$ cat config.mk
export PLATFORM = ihp-sg13g2
export DESIGN_NAME = mem_initiator_flat
export DESIGN_NICKNAME = d
export VERILOG_FILES = /design/src/rtl/mem_initiator_if.sv /design/src/rtl/mem_initiator.sv /design/src/flat_wrapper.sv
export SDC_FILE = /design/constraint.sdc
export NUM_CORES = 1
export LEC_CHECK = 0
export ABC_AREA = 1
export BUFFER_PORTS_ARGS = -buffer_cell sg13g2_buf_2
export CORE_AREA = 24 24 87 90
export CTS_BUF_LIST = sg13g2_buf_8 sg13g2_buf_16
export DETAILED_ROUTE_END_ITERATION = 16
export DIE_AREA = 0 0 111 114
export GPL_TIMING_DRIVEN = 0
export PLACE_DENSITY = 0.74
export SLEW_MARGIN = 10
export SYNTH_ARGS = -nofsm -noshare
export SYNTH_HDL_FRONTEND = slang
export SYNTH_SLANG_ARGS = --single-unit
$ cat constraint.sdc
create_clock -name clk -period 2.5 [get_ports clk]
set_input_delay 0.125 -clock clk [delete_from_list [all_inputs] [get_ports clk]]
set_output_delay 0.125 -clock clk [all_outputs]
set_load 0.02 [all_outputs]
$ cat src/rtl/mem_initiator_if.sv
// rtl/mem_initiator_if.sv - host request and memory-side handshake bundle for mem_initiator
interface mem_initiator_if #(
    parameter int LEN_W = 4
);
    logic             req_valid;
    logic             req_write;
    logic [LEN_W-1:0] req_len;
    logic             req_ready;
    logic             select;
    logic             op;
    logic             valid_in;
    logic             rw_in;
    logic             err_clear;
    logic             done;
    logic             error;
    logic             busy;
    logic [LEN_W:0]   beat_count;

    modport slave (
        input  req_valid, req_write, req_len, valid_in, rw_in, err_clear,
        output req_ready, select, op, done, error, busy, beat_count
    );

    modport master (
        output req_valid, req_write, req_len, valid_in, rw_in, err_clear,
        input  req_ready, select, op, done, error, busy, beat_count
    );
endinterface

$ cat src/rtl/mem_initiator.sv
// rtl/mem_initiator.sv - burst initiator driving select/op toward a memory-side fsm
module mem_initiator #(
    parameter int TIMEOUT_CYCLES = 15,
    parameter int LEN_W          = 4
) (
    input  logic            clk,
    input  logic            rst_n,
    mem_initiator_if.slave  bus
);
    localparam int TMO_W = $clog2(TIMEOUT_CYCLES + 1);

    localparam logic [2:0] S_IDLE    = 3'd0;
    localparam logic [2:0] S_SETUP   = 3'd1;
    localparam logic [2:0] S_ACCESS  = 3'd2;
    localparam logic [2:0] S_RELEASE = 3'd3;
    localparam logic [2:0] S_FAULT   = 3'd4;

    logic [2:0]       state_q;
    logic             wr_q;
    logic [LEN_W-1:0] len_q;
    logic [LEN_W:0]   beat_q;
    logic [TMO_W-1:0] tmo_q;

    logic [LEN_W:0]   beat_inc;
    logic [LEN_W:0]   burst_beats;
    logic [TMO_W-1:0] tmo_inc;

    // One extra bit so a maximum-length burst reaches 2^LEN_W without wrapping.
    assign beat_inc    = beat_q + (LEN_W+1)'(1);
    assign burst_beats = {1'b0, len_q} + (LEN_W+1)'(1);
    assign tmo_inc     = tmo_q + TMO_W'(1);

    always_ff @(posedge clk or negedge rst_n) begin
        if (!rst_n) begin
            state_q <= S_IDLE;
            wr_q    <= 1'b0;
            len_q   <= '0;
            beat_q  <= '0;
            tmo_q   <= '0;
        end else begin
            case (state_q)
                S_IDLE: begin
                    if (bus.req_valid) begin
                        wr_q    <= bus.req_write;
                        len_q   <= bus.req_len;
                        beat_q  <= '0;
                        tmo_q   <= '0;
                        state_q <= S_SETUP;
                    end
                end
                S_SETUP: state_q <= S_ACCESS;
                S_ACCESS: begin
                    if (bus.valid_in) begin
                        if (bus.rw_in == wr_q) begin
                            beat_q <= beat_inc;
                            tmo_q  <= '0;
                            if (beat_inc == burst_beats) begin
                                state_q <= S_RELEASE;
                            end
                        end else begin
                            state_q <= S_FAULT;
                        end
                    end else begin
                        tmo_q <= tmo_inc;
                        if (tmo_inc == TMO_W'(TIMEOUT_CYCLES)) begin
                            state_q <= S_FAULT;
                        end
                    end
                end
                S_RELEASE: state_q <= S_IDLE;
                S_FAULT: begin
                    if (bus.err_clear) begin
                        state_q <= S_IDLE;
                    end
                end
                default: state_q <= S_IDLE;
            endcase
        end
    end

    // Outputs decode only registered state, so reset drops select immediately.
    assign bus.req_ready  = (state_q == S_IDLE);
    assign bus.select     = (state_q == S_SETUP) || (state_q == S_ACCESS);
    assign bus.op         = (state_q == S_ACCESS) && wr_q;
    assign bus.done       = (state_q == S_RELEASE);
    assign bus.error      = (state_q == S_FAULT);
    assign bus.busy       = (state_q != S_IDLE);
    assign bus.beat_count = beat_q;
endmodule

$ cat src/flat_wrapper.sv
// flat-port wrapper written by rule: the top's interface ports become plain ports
module mem_initiator_flat 
#(
    parameter int TIMEOUT_CYCLES = 15,
    parameter int LEN_W          = 4
)
  (clk, rst_n, bus_req_valid, bus_req_write, bus_req_len, bus_valid_in, bus_rw_in, bus_err_clear, bus_req_ready, bus_select, bus_op, bus_done, bus_error, bus_busy, bus_beat_count);
  mem_initiator_if #(.LEN_W(LEN_W)) bus_i ();
  input  logic clk;
  input  logic rst_n;
  input wire logic [$bits(bus_i.req_valid)-1:0] bus_req_valid;
  input wire logic [$bits(bus_i.req_write)-1:0] bus_req_write;
  input wire logic [$bits(bus_i.req_len)-1:0] bus_req_len;
  input wire logic [$bits(bus_i.valid_in)-1:0] bus_valid_in;
  input wire logic [$bits(bus_i.rw_in)-1:0] bus_rw_in;
  input wire logic [$bits(bus_i.err_clear)-1:0] bus_err_clear;
  output wire logic [$bits(bus_i.req_ready)-1:0] bus_req_ready;
  output wire logic [$bits(bus_i.select)-1:0] bus_select;
  output wire logic [$bits(bus_i.op)-1:0] bus_op;
  output wire logic [$bits(bus_i.done)-1:0] bus_done;
  output wire logic [$bits(bus_i.error)-1:0] bus_error;
  output wire logic [$bits(bus_i.busy)-1:0] bus_busy;
  output wire logic [$bits(bus_i.beat_count)-1:0] bus_beat_count;
  assign bus_i.req_valid = bus_req_valid;
  assign bus_i.req_write = bus_req_write;
  assign bus_i.req_len = bus_req_len;
  assign bus_i.valid_in = bus_valid_in;
  assign bus_i.rw_in = bus_rw_in;
  assign bus_i.err_clear = bus_err_clear;
  assign bus_req_ready = bus_i.req_ready;
  assign bus_select = bus_i.select;
  assign bus_op = bus_i.op;
  assign bus_done = bus_i.done;
  assign bus_error = bus_i.error;
  assign bus_busy = bus_i.busy;
  assign bus_beat_count = bus_i.beat_count;
  mem_initiator #(.TIMEOUT_CYCLES(TIMEOUT_CYCLES), .LEN_W(LEN_W)) u_core (.clk(clk), .rst_n(rst_n), .bus(bus_i));
endmodule
## Word-level counts from Yosys, hierarchy flattened

Index checks and enable logic that the tools add are counted.

| word-level totals | value |
|---|---|
| register bits | 17 |
| bits of input ports | 11 |
| output and inout port bits | 11 |
| word-level logic and storage cells | 46 |

| operators by class | value |
|---|---|
| $add $sub $neg | 3 |
| equality and inequality tests | 14 |
| muxes and demuxes | 15 |
| reduce and logical (&&, ||, !) cells | 9 |

Operator list:

| cell | count |
|---|---|
| $mux 3 | 6 |
| $mux 5 | 3 |
| $mux 4 | 3 |
| $pmux 3 s4 | 1 |
| $pmux 5 s2 | 1 |
| $pmux 4 s2 | 1 |
| $reduce_and 4->1 | 2 |
| $eq 3x2->1 const B | 2 |
| $ne 2x2->1 const B | 3 |
| $ne 3x2->1 const B | 2 |
| $add 4x1->5 const B | 1 |
| $add 5x1->5 const B | 1 |
| $eq 5x5->1 | 1 |
| $add 4x1->4 const B | 1 |
| $eq 4x4->1 const B | 1 |
| $ne 4x4->1 const B | 1 |
| $eq 3x1->1 const B | 1 |
| $eq 3x3->1 const B | 1 |
| $logic_not 3->1 | 1 |
| $reduce_and 3->1 | 1 |
| $reduce_bool 3->1 | 1 |
| $ne 2x1->1 const B | 1 |
| $reduce_and 2->1 | 1 |
| $reduce_bool 2->1 | 1 |
| 3 further kinds | 3 |

## Logic depth before layout (Yosys ltp)

Gate-level depths: netlist of run 1.

| depth | value |
|---|---|
| word-level depth | 6 |
| gate-level depth with buffers | 11 |
| depth with buffers taken out | 11 |

## Worst setup path after synthesis of run 1

No wires, ideal clock.

| timing path | value |
|---|---|
| path kind | reg-to-reg |
| start point | reg u_core.beat_q[1] (netlist: u_core.bus.beat_count[1]) |
| end point | reg u_core.state_q[0] |
| setup time | 0.123 ns |
| data arrival time | 0.873 ns |
| data required time | 2.377 ns |
| setup slack | 1.504 ns |
| stages on the path, launching flop included | 9 |
| buffers on the path | 0 |
| clock period less this slack | 0.996 ns |
| cells stage by stage | dfrbpq_1 > nand3_1 > xnor2_1 > xnor2_1 > nor2_1 > nand2_1 > nand2_1 > nand2_1 > a21oi_1 |

| between the ends | value |
|---|---|
| longest elaborated chain between the ends | 4 |

RTL lines:

| what | RTL line | source |
|---|---|---|
| start, declared | mem_initiator.sv:21 | `logic [LEN_W:0] beat_q;` |
| start signal, assigned | mem_initiator.sv:55 | `beat_q <= beat_inc;` |
| $add 5x1->5 | mem_initiator.sv:29 | `assign beat_inc = beat_q + (LEN_W+1)'(1);` |
| $eq 5x5->1 | mem_initiator.sv:57 | `if (beat_inc == burst_beats) begin` |
| $ne 4x4->1 (no line) | -- |  |
| $reduce_and 4->1 (no line) | -- |  |
| end signal, assigned | mem_initiator.sv:35 | `state_q <= S_IDLE;` |
| end signal, assigned | mem_initiator.sv:58 | `state_q <= S_RELEASE;` |
| end signal, assigned | mem_initiator.sv:61 | `state_q <= S_FAULT;` |
| end, declared | mem_initiator.sv:18 | `logic [2:0] state_q;` |

Every way passes these cells.
A chain may end at the register's enable or synchronous reset.

## Final worst setup path of run 1

| timing path | value |
|---|---|
| start point | reg u_core.state_q[2] |
| end point | reg u_core.tmo_q[3] |

| between the ends | value |
|---|---|
| longest elaborated chain between the ends | 3 |
| elaborated cells on any way between the ends | 7 |
| those cells by class | 3 x eq/ne; 1 x mux; 3 x reduce/logical |

RTL lines:

| what | RTL line | source |
|---|---|---|
| start signal, assigned | mem_initiator.sv:35 |  |
| start signal, assigned | mem_initiator.sv:48 | `state_q <= S_SETUP;` |
| start signal, assigned | mem_initiator.sv:51 | `S_SETUP: state_q <= S_ACCESS;` |
| $eq 3x2->1 or $logic_not 3->1 (tied branches) | mem_initiator.sv:41 | `case (state_q)` |
| $ne 3x2->1 (no line), or another cell as far along | -- |  |
| $reduce_and 3->1 (no line) | -- |  |
| end signal, assigned | mem_initiator.sv:64 | `tmo_q <= tmo_inc;` |
| end, declared | mem_initiator.sv:22 | `logic [TMO_W-1:0] tmo_q;` |

Several ways; a longest one is shown, not always the timed one.

==> key figures, run 1 <==
Place
  – Final Wtd Congestion: 0.478
  – Port bufs: 21
  – Setup WS pre-CTS: 1.36 ns
  – Hpwl dp: 2640 microns

Floorplan
  – Initial core utilization: 0.476
  – Core Area: 3800 sq um
  – Number of I/O pins: 22
  – Die ar.: 12700 sq um
  – Chip width: 111 microns
  – # Taps: 0
  – Die H: 114 microns
  – Cell Rows: 16

Clocking
  – # H-tree levels: 2
  – CTS resizes: 0
  – CTS tree: built
  – Num CTS Buffers: 5
  – Hold_buf cts: 0
  – CTS clock-pin slew for the worst setup and hold paths: 0.02 ns
  – CTS Buffer Depth: 2
  – CTS Root Buffer Type: buf_8
  – Clock Latency Late Sink: 0.14 ns
  – Setup bufs post-CTS: 0
  – Clk sinks: 17

Global routing
  – Initial antenna violation count: 0
  – Total GRT Usage: 0.0391
  – Largest net degree at the start of global routing: 9
  – First-pass GRT wire length: 5360 microns
  – Vias in the first global route: 893
  – Remaining Overflow, GRT: 0

Worst setup path
  – Crit end category: flop
  – Reg-to-Reg End: u_core.tmo_q[3]$_DFFE_PN0P_
  – WP data arrival: 1.15 ns
  – Reg2Reg Depth: 7
  – CP required: 2.52 ns
  – Setup CP Type: reg2reg
  – Worst-path fanout max: 8
  – Reg2Reg Setup Slack: 1.37 ns
  – FF-to-FF Start: u_core.state_q[2]$_DFFE_PN0P_
  – Setup crit start kind: flop

Final layout
  – Multi-input logic area: 862 sq um
  – Share of cells above drive strength 1: 0.295
  – Fillers: 222
  – Most frequent cells in the layout: nand2_1, buf_2, inv_1, dfrbpq_1, a21oi_1
  – Register area: 833 sq um
  – Nets: 166
  – Commonest non-fill, non-tap cell in the layout: nand2_1
  – Diode count: 0
  – Layout area overhead: 19.1%

Synthesis
  – Synth warn: 1
  – Mapped Nets: 135
  – Cells after synthesis: 124
  – Mapped Area: 1810 sq um
  – Yosys reg bits: 17
  – Register area share after synthesis: 0.460
  – Mean Syn Cell Area: 14.6 sq um
  – Synth unique cells: 21

Drt
  – Residual DRC: 0
  – Pre-Repair DR Iteration Count: 4
  – Vias per cell: 5.42
  – Total number of vias: 846
  – Drt total wl: 3230 microns
  – Routed len/inst: 20.7 microns
  – Initial DRC count: 39
  – Final ANT Viol Nets: 0

Flow run
  – Max Cap Viol: 0

Worst hold path
  – Hold crit path type: in2async

Timing
  – Setup TNS: 0 ns
  – Worst slew margin: 0.911
  – Final period util: 0.451
  – Slew @ Worst Pin: 0.224 ns
  – Clock skew: 0.00109 ns
  – Worst Slack Setup Final: 1.37 ns
  – Setup violators final: 0
  – Max-slew violations: 0
  – Max-fanout violation count: 0
  – Final Hold Vio Count: 0
  – F_max: 887 MHz
  – RSZ-0062 raised after global routing: no
  – Final Critical Period: 1.13 ns

Power and ir drop
  – Leak: 113 nW
  – VDD IR-drop max: 0.00372 V
  – Power per Cell Area: 570 nW/um^2

Outcome
  – Status: completed
## synthesized netlist by cell type, drive strengths merged
master / count / area, sq um
nor2: 14 / 127
and3: 1 / 12.7
a21o: 1 / 12.7
xnor2: 5 / 72.6
nand2b: 2 / 18.1
mux2: 3 / 59.9
nand3b: 2 / 25.4
nand3: 5 / 45.4
nand2: 26 / 200
nor3: 4 / 50.8
xor2: 3 / 43.5
o21ai: 7 / 63.5
inv: 20 / 116
nor2b: 3 / 30.8
a21oi: 11 / 99.8
dfrbpq: 17 / 833
## layer usage
layer   GRT usage  up-vias  wire length, microns
Metal1          -      471                     -
Metal2      0.106      363                  1890
Metal3     0.0568       12                  1290
Metal4          0        0                    56
Metal5          0        -                     0
## per-stage QoR
step / area (sq um) / utilization / total power [W] / instances / hold WS (ns)
2_1_floorplan: 1810 / - / 0.000879 / 124 / 0.222
3_3_place_gp: 2000 / 0.526 / 0.000993 / 145 / 0.293
3_5_place_dp: 2020 / 0.532 / 0.00101 / 148 / 0.304
4_1_cts: 2160 / 0.567 / 0.00124 / 156 / 0.159
5_1_grt: 2160 / 0.567 / 0.00131 / 156 / 0.163
6_report: 2160 / 0.567 / 0.00123 / 156 / 0.164
## power by group
group | total, W | switching, W | internal, W
Clock | 0.000225 | 0.0000740 | 0.000151
Sequential | 0.000567 | 0.0000628 | 0.000505
Combinational | 0.000437 | 0.000247 | 0.000190
## kinds of logic after synthesis
kind of cell | after synthesis | share of synthesized area
AOI/OAI and AO/OA | 19 | 0.0972
muxes | 3 | 0.0331
DFF | 17 | 0.460
xor gates and xnor gates | 8 | 0.0641
and+or+nand+nor | 57 | 0.282
buffers and inverters | 20 | 0.0641
## critical path, cell delays in order, from the launching register on
cell and delay (ns):
dfrbpq_1 0.20, nor2_2 0.10, nand2_2 0.09, nor2_2 0.11, buf_1 0.20, nand3b_1 0.13
nor2b_2 0.12, o21ai_1 0.05
## how the worst max path moves through the flow
stage / cells past startpoint / from / slack (ns) / end
after detailed placement: 7 / u_core.state_q[2]$_DFFE_PN0P_ / 1.36 / u_core.tmo_q[3]$_DFFE_PN0P_
after global placement: 10 / u_core.bus.beat_count[1]$_DFFE_PN0P_ / 1.47 / u_core.state_q[0]$_DFFE_PN0P_
after global routing: 7 / u_core.state_q[2]$_DFFE_PN0P_ / 1.26 / u_core.tmo_q[3]$_DFFE_PN0P_
final: 7 / u_core.state_q[2]$_DFFE_PN0P_ / 1.37 / u_core.tmo_q[3]$_DFFE_PN0P_
after CTS: 7 / u_core.state_q[2]$_DFFE_PN0P_ / 1.35 / u_core.tmo_q[3]$_DFFE_PN0P_
after floorplan: 8 / u_core.bus.beat_count[1]$_DFFE_PN0P_ / 1.50 / u_core.state_q[0]$_DFFE_PN0P_
## area by class of cell
class                      instances  share of cell area
clock buffer                       5              0.0547
clock inverter                     3             0.00757
inverter                          20              0.0538
multi-input combinational         87               0.399
sequential                        17               0.386
timing repair buffer              24              0.0984
## sequential cells by signal, summed over array words and instances, names as in the netlist
name                   count
u_core.len_q               4
u_core.wr_q                1
u_core.bus.beat_count      5
u_core.tmo_q               4
u_core.state_q             3
(Power assumes the default switching activity.)
==> run 2: changes to the inputs <==
==> constraint.sdc (replaced) <==
create_clock -name clk -period 1.2 [get_ports clk]
set_input_delay 0.06 -clock clk [delete_from_list [all_inputs] [get_ports clk]]
set_output_delay 0.06 -clock clk [all_outputs]
set_load 0.02 [all_outputs]
==> run 2 against run 1 <==
Against the previous run: final cell count stayed put; register-to-register slack worse by 1.2 ns; combinational power is 110% higher; count of clock-buffer cells in the layout stayed put; cell area hardly changed; critical path type unchanged; non-clock buffer count stayed put; worst hold slack worse by 0.063 ns; clock skew hardly changed; total power is 110% higher; critical endpoint is now u_core.state_q[0]$_DFFE_PN0P_; sequential power is 110% higher; core utilization hardly changed; sequential share of layout area hardly changed; largest power group unchanged.
==> key figures, run 2 (synthesis results as in run 1) <==
Worst setup path
  – Crit path depth: 9 (+2)
  – CP bufs+invs: 0 (-1)
  – Cell Chain, Critical Path: nand2_2 > nor3_2 > xnor2_1 > nand2_1 > nand2_1 > nand2_1 > nand2_1 > nand2_1 > a21oi_1
  – Critical path's top delay family: simple AND/OR/NAND/NOR gates
  – Slowest cell on the critical path: dfrbpq_1
  – Setup crit start kind: flop
  – Reg-to-Reg End: u_core.state_q[0]$_DFFE_PN0P_
  – Crit path capture: u_core.state_q[0]$_DFFE_PN0P_
  – Worst-path fanout max: 5 (-3)
  – WP data arrival: 1.09 ns (-0.06 ns)
  – CP Launch Point: u_core.bus.beat_count[1]$_DFFE_PN0P_
  – Max incr delay on CP: 0.24 ns (+0.04 ns)
  – Setup CP Type: reg2reg
  – Crit end category: flop
  – FF-to-FF Start: u_core.bus.beat_count[1]$_DFFE_PN0P_
  – Reg2Reg Setup Slack: 0.13 ns (-1.25 ns)
  – CP required: 1.21 ns (-1.31 ns)
  – Reg2Reg Depth: 9 (+2)
  – Crit path top cell by count: nand2_1

Global routing
  – Vias in the first global route: 893 (unchanged)
  – First-pass GRT wire length: 5360 microns (unchanged)
  – Largest net degree at the start of global routing: 9 (unchanged)
  – Total GRT Usage: 0.0391 (unchanged)
  – Remaining Overflow, GRT: 0 (unchanged)
  – Initial antenna violation count: 0 (unchanged)

Drt
  – Residual DRC: 0 (unchanged)
  – Routed len/inst: 21.0 microns (+1.2%)
  – Total number of vias: 848 (+0.24%)
  – Final ANT Viol Nets: 0 (unchanged)
  – Drt total wl: 3270 microns (+1.2%)
  – Pre-Repair DR Iteration Count: 4 (unchanged)
  – Initial DRC count: 40 (+2.6%)
  – Vias per cell: 5.44 (+0.24%)

Floorplan
  – Core Area: 3800 sq um (unchanged)
  – Cell Rows: 16 (unchanged)
  – Die H: 114 microns (unchanged)
  – Initial core utilization: 0.476 (unchanged)
  – Die ar.: 12700 sq um (unchanged)
  – Number of I/O pins: 22 (unchanged)
  – # Taps: 0 (unchanged)
  – Chip width: 111 microns (unchanged)

Timing
  – Final Hold Vio Count: 0 (unchanged)
  – F_max: 931 MHz (+5.0%)
  – Max-fanout violation count: 0 (unchanged)
  – Worst slew margin: 0.910 (about the same)
  – Clock skew: 0.000754 ns (-0.000336 ns)
  – Final Critical Period: 1.07 ns (-0.0540 ns)
  – Final period util: 0.895 (+0.444)
  – RSZ-0062 raised after global routing: no
  – Setup TNS: 0 ns (unchanged)
  – Slew @ Worst Pin: 0.225 ns (+0.000433 ns)
  – Setup violators final: 0 (unchanged)
  – Max-slew violations: 0 (unchanged)

Final layout
  – Fillers: 223 (+0.45%)
  – Diode count: 0 (unchanged)
  – Layout area overhead: 19.2% (about the same)
  – Most frequent cells in the layout: nand2_1, buf_2, inv_1, dfrbpq_1, a21oi_1
  – Multi-input logic area: 862 sq um (unchanged)
  – Final instance area: 2160 sq um (about the same)
  – Max FFs per register: 5 (unchanged)
  – Commonest non-fill, non-tap cell in the layout: nand2_1
  – Share of cells above drive strength 1: 0.301 (+0.00641)
  – Nets: 166 (unchanged)
  – Register area: 833 sq um (unchanged)

Clocking
  – Setup bufs post-CTS: 0 (unchanged)
  – CTS clock-pin slew for the worst setup and hold paths: 0.02 ns (about the same)
  – # H-tree levels: 2 (unchanged)
  – CTS tree: built
  – Clock Latency Late Sink: 0.14 ns (about the same)
  – Num CTS Buffers: 5 (unchanged)
  – CTS Root Buffer Type: buf_8
  – Clk sinks: 17 (unchanged)
  – CTS Buffer Depth: 2 (unchanged)

Place
  – Port bufs: 21 (unchanged)
  – DP Area: 2020 sq um (unchanged)
  – Hpwl dp: 2640 microns (unchanged)
  – Final Wtd Congestion: 0.478 (unchanged)

Worst hold path
  – Hold crit path type: in2async

Outcome
  – Status: completed

Power and ir drop
  – VDD IR-drop max: 0.00769 V (+110%)
  – Power per Cell Area: 1190 nW/um^2 (+110%)
  – Leak: 112 nW (-0.28%)

Flow run
  – Max Cap Viol: 0 (unchanged)
==> run 2: cell count changes in the layout (fill, tap and decap cells not counted) <==
cell	previous run	this run
buf_1	3	2
buf_2	21	22
==> run 2: metrics by stage <==
step                      setup slack [ns]  hold slack [ns]  utilization  cells  power (W)
after floorplan                      0.204            0.157            -    124    0.00183
after CTS                           0.0535           0.0940        0.567    156    0.00258
final                                0.126            0.101        0.568    156    0.00257
after global routing               0.00719           0.0980        0.568    156    0.00274
after detailed placement            0.0650            0.239        0.532    148    0.00211
after global placement               0.173            0.228        0.526    145    0.00207
==> run 2: report_power, final <==
group	internal [W]	switching (W)
combinational	0.000398	0.000520
sequential	0.00105	0.000131
clock	0.000314	0.000152
total	0.00176	0.000803
==> run 2: final cells by class <==
type | instances | area share
Clock buffer | 5 | 0.0546
Clock inverter | 3 | 0.00756
Inverter | 20 | 0.0538
Multi-Input combinational cell | 87 | 0.399
Sequential cell | 17 | 0.386
Timing Repair Buffer | 24 | 0.0992
==> run 2: worst register-to-register path: stages, from the launching register on <==
cell      delay [ns]
dfrbpq_1        0.24
nand2_2         0.11
nor3_2          0.13
xnor2_1         0.13
nand2_1         0.08
nand2_1         0.05
nand2_1         0.05
nand2_1         0.05
nand2_1         0.05
a21oi_1         0.06
==> run 2: worst min-delay path by stage <==
stage	startpoint	end	slack [ns]	depth (start not counted)
2_1_floorplan	rst_n	u_core.bus.beat_count[0]$_DFFE_PN0P_	0.16	0
3_3_place_gp	bus_req_len[2]	u_core.len_q[2]$_DFFE_PN0P_	0.23	3
3_5_place_dp	rst_n	u_core.state_q[2]$_DFFE_PN0P_	0.24	1
4_1_cts	bus_req_len[3]	u_core.len_q[3]$_DFFE_PN0P_	0.09	3
5_1_grt	rst_n	u_core.state_q[2]$_DFFE_PN0P_	0.1	1
6_report	rst_n	u_core.state_q[2]$_DFFE_PN0P_	0.10	1
==> run 2: timing repair <==
item                                    4_1_cts  5_1_grt
endpoints found under the setup margin        0        4
hold endpoints to repair                      0        0
resized for setup                             0        1
hold buffers                                  0        0
==> run 2: routing by layer <==
metal / vias to the layer above / track usage / wire (microns)
Metal3: 16 / 0.0568 / 1280
Metal1: 469 / - / -
Metal4: 0 / 0 / 88
Metal5: - / 0 / 0
Metal2: 363 / 0.106 / 1900
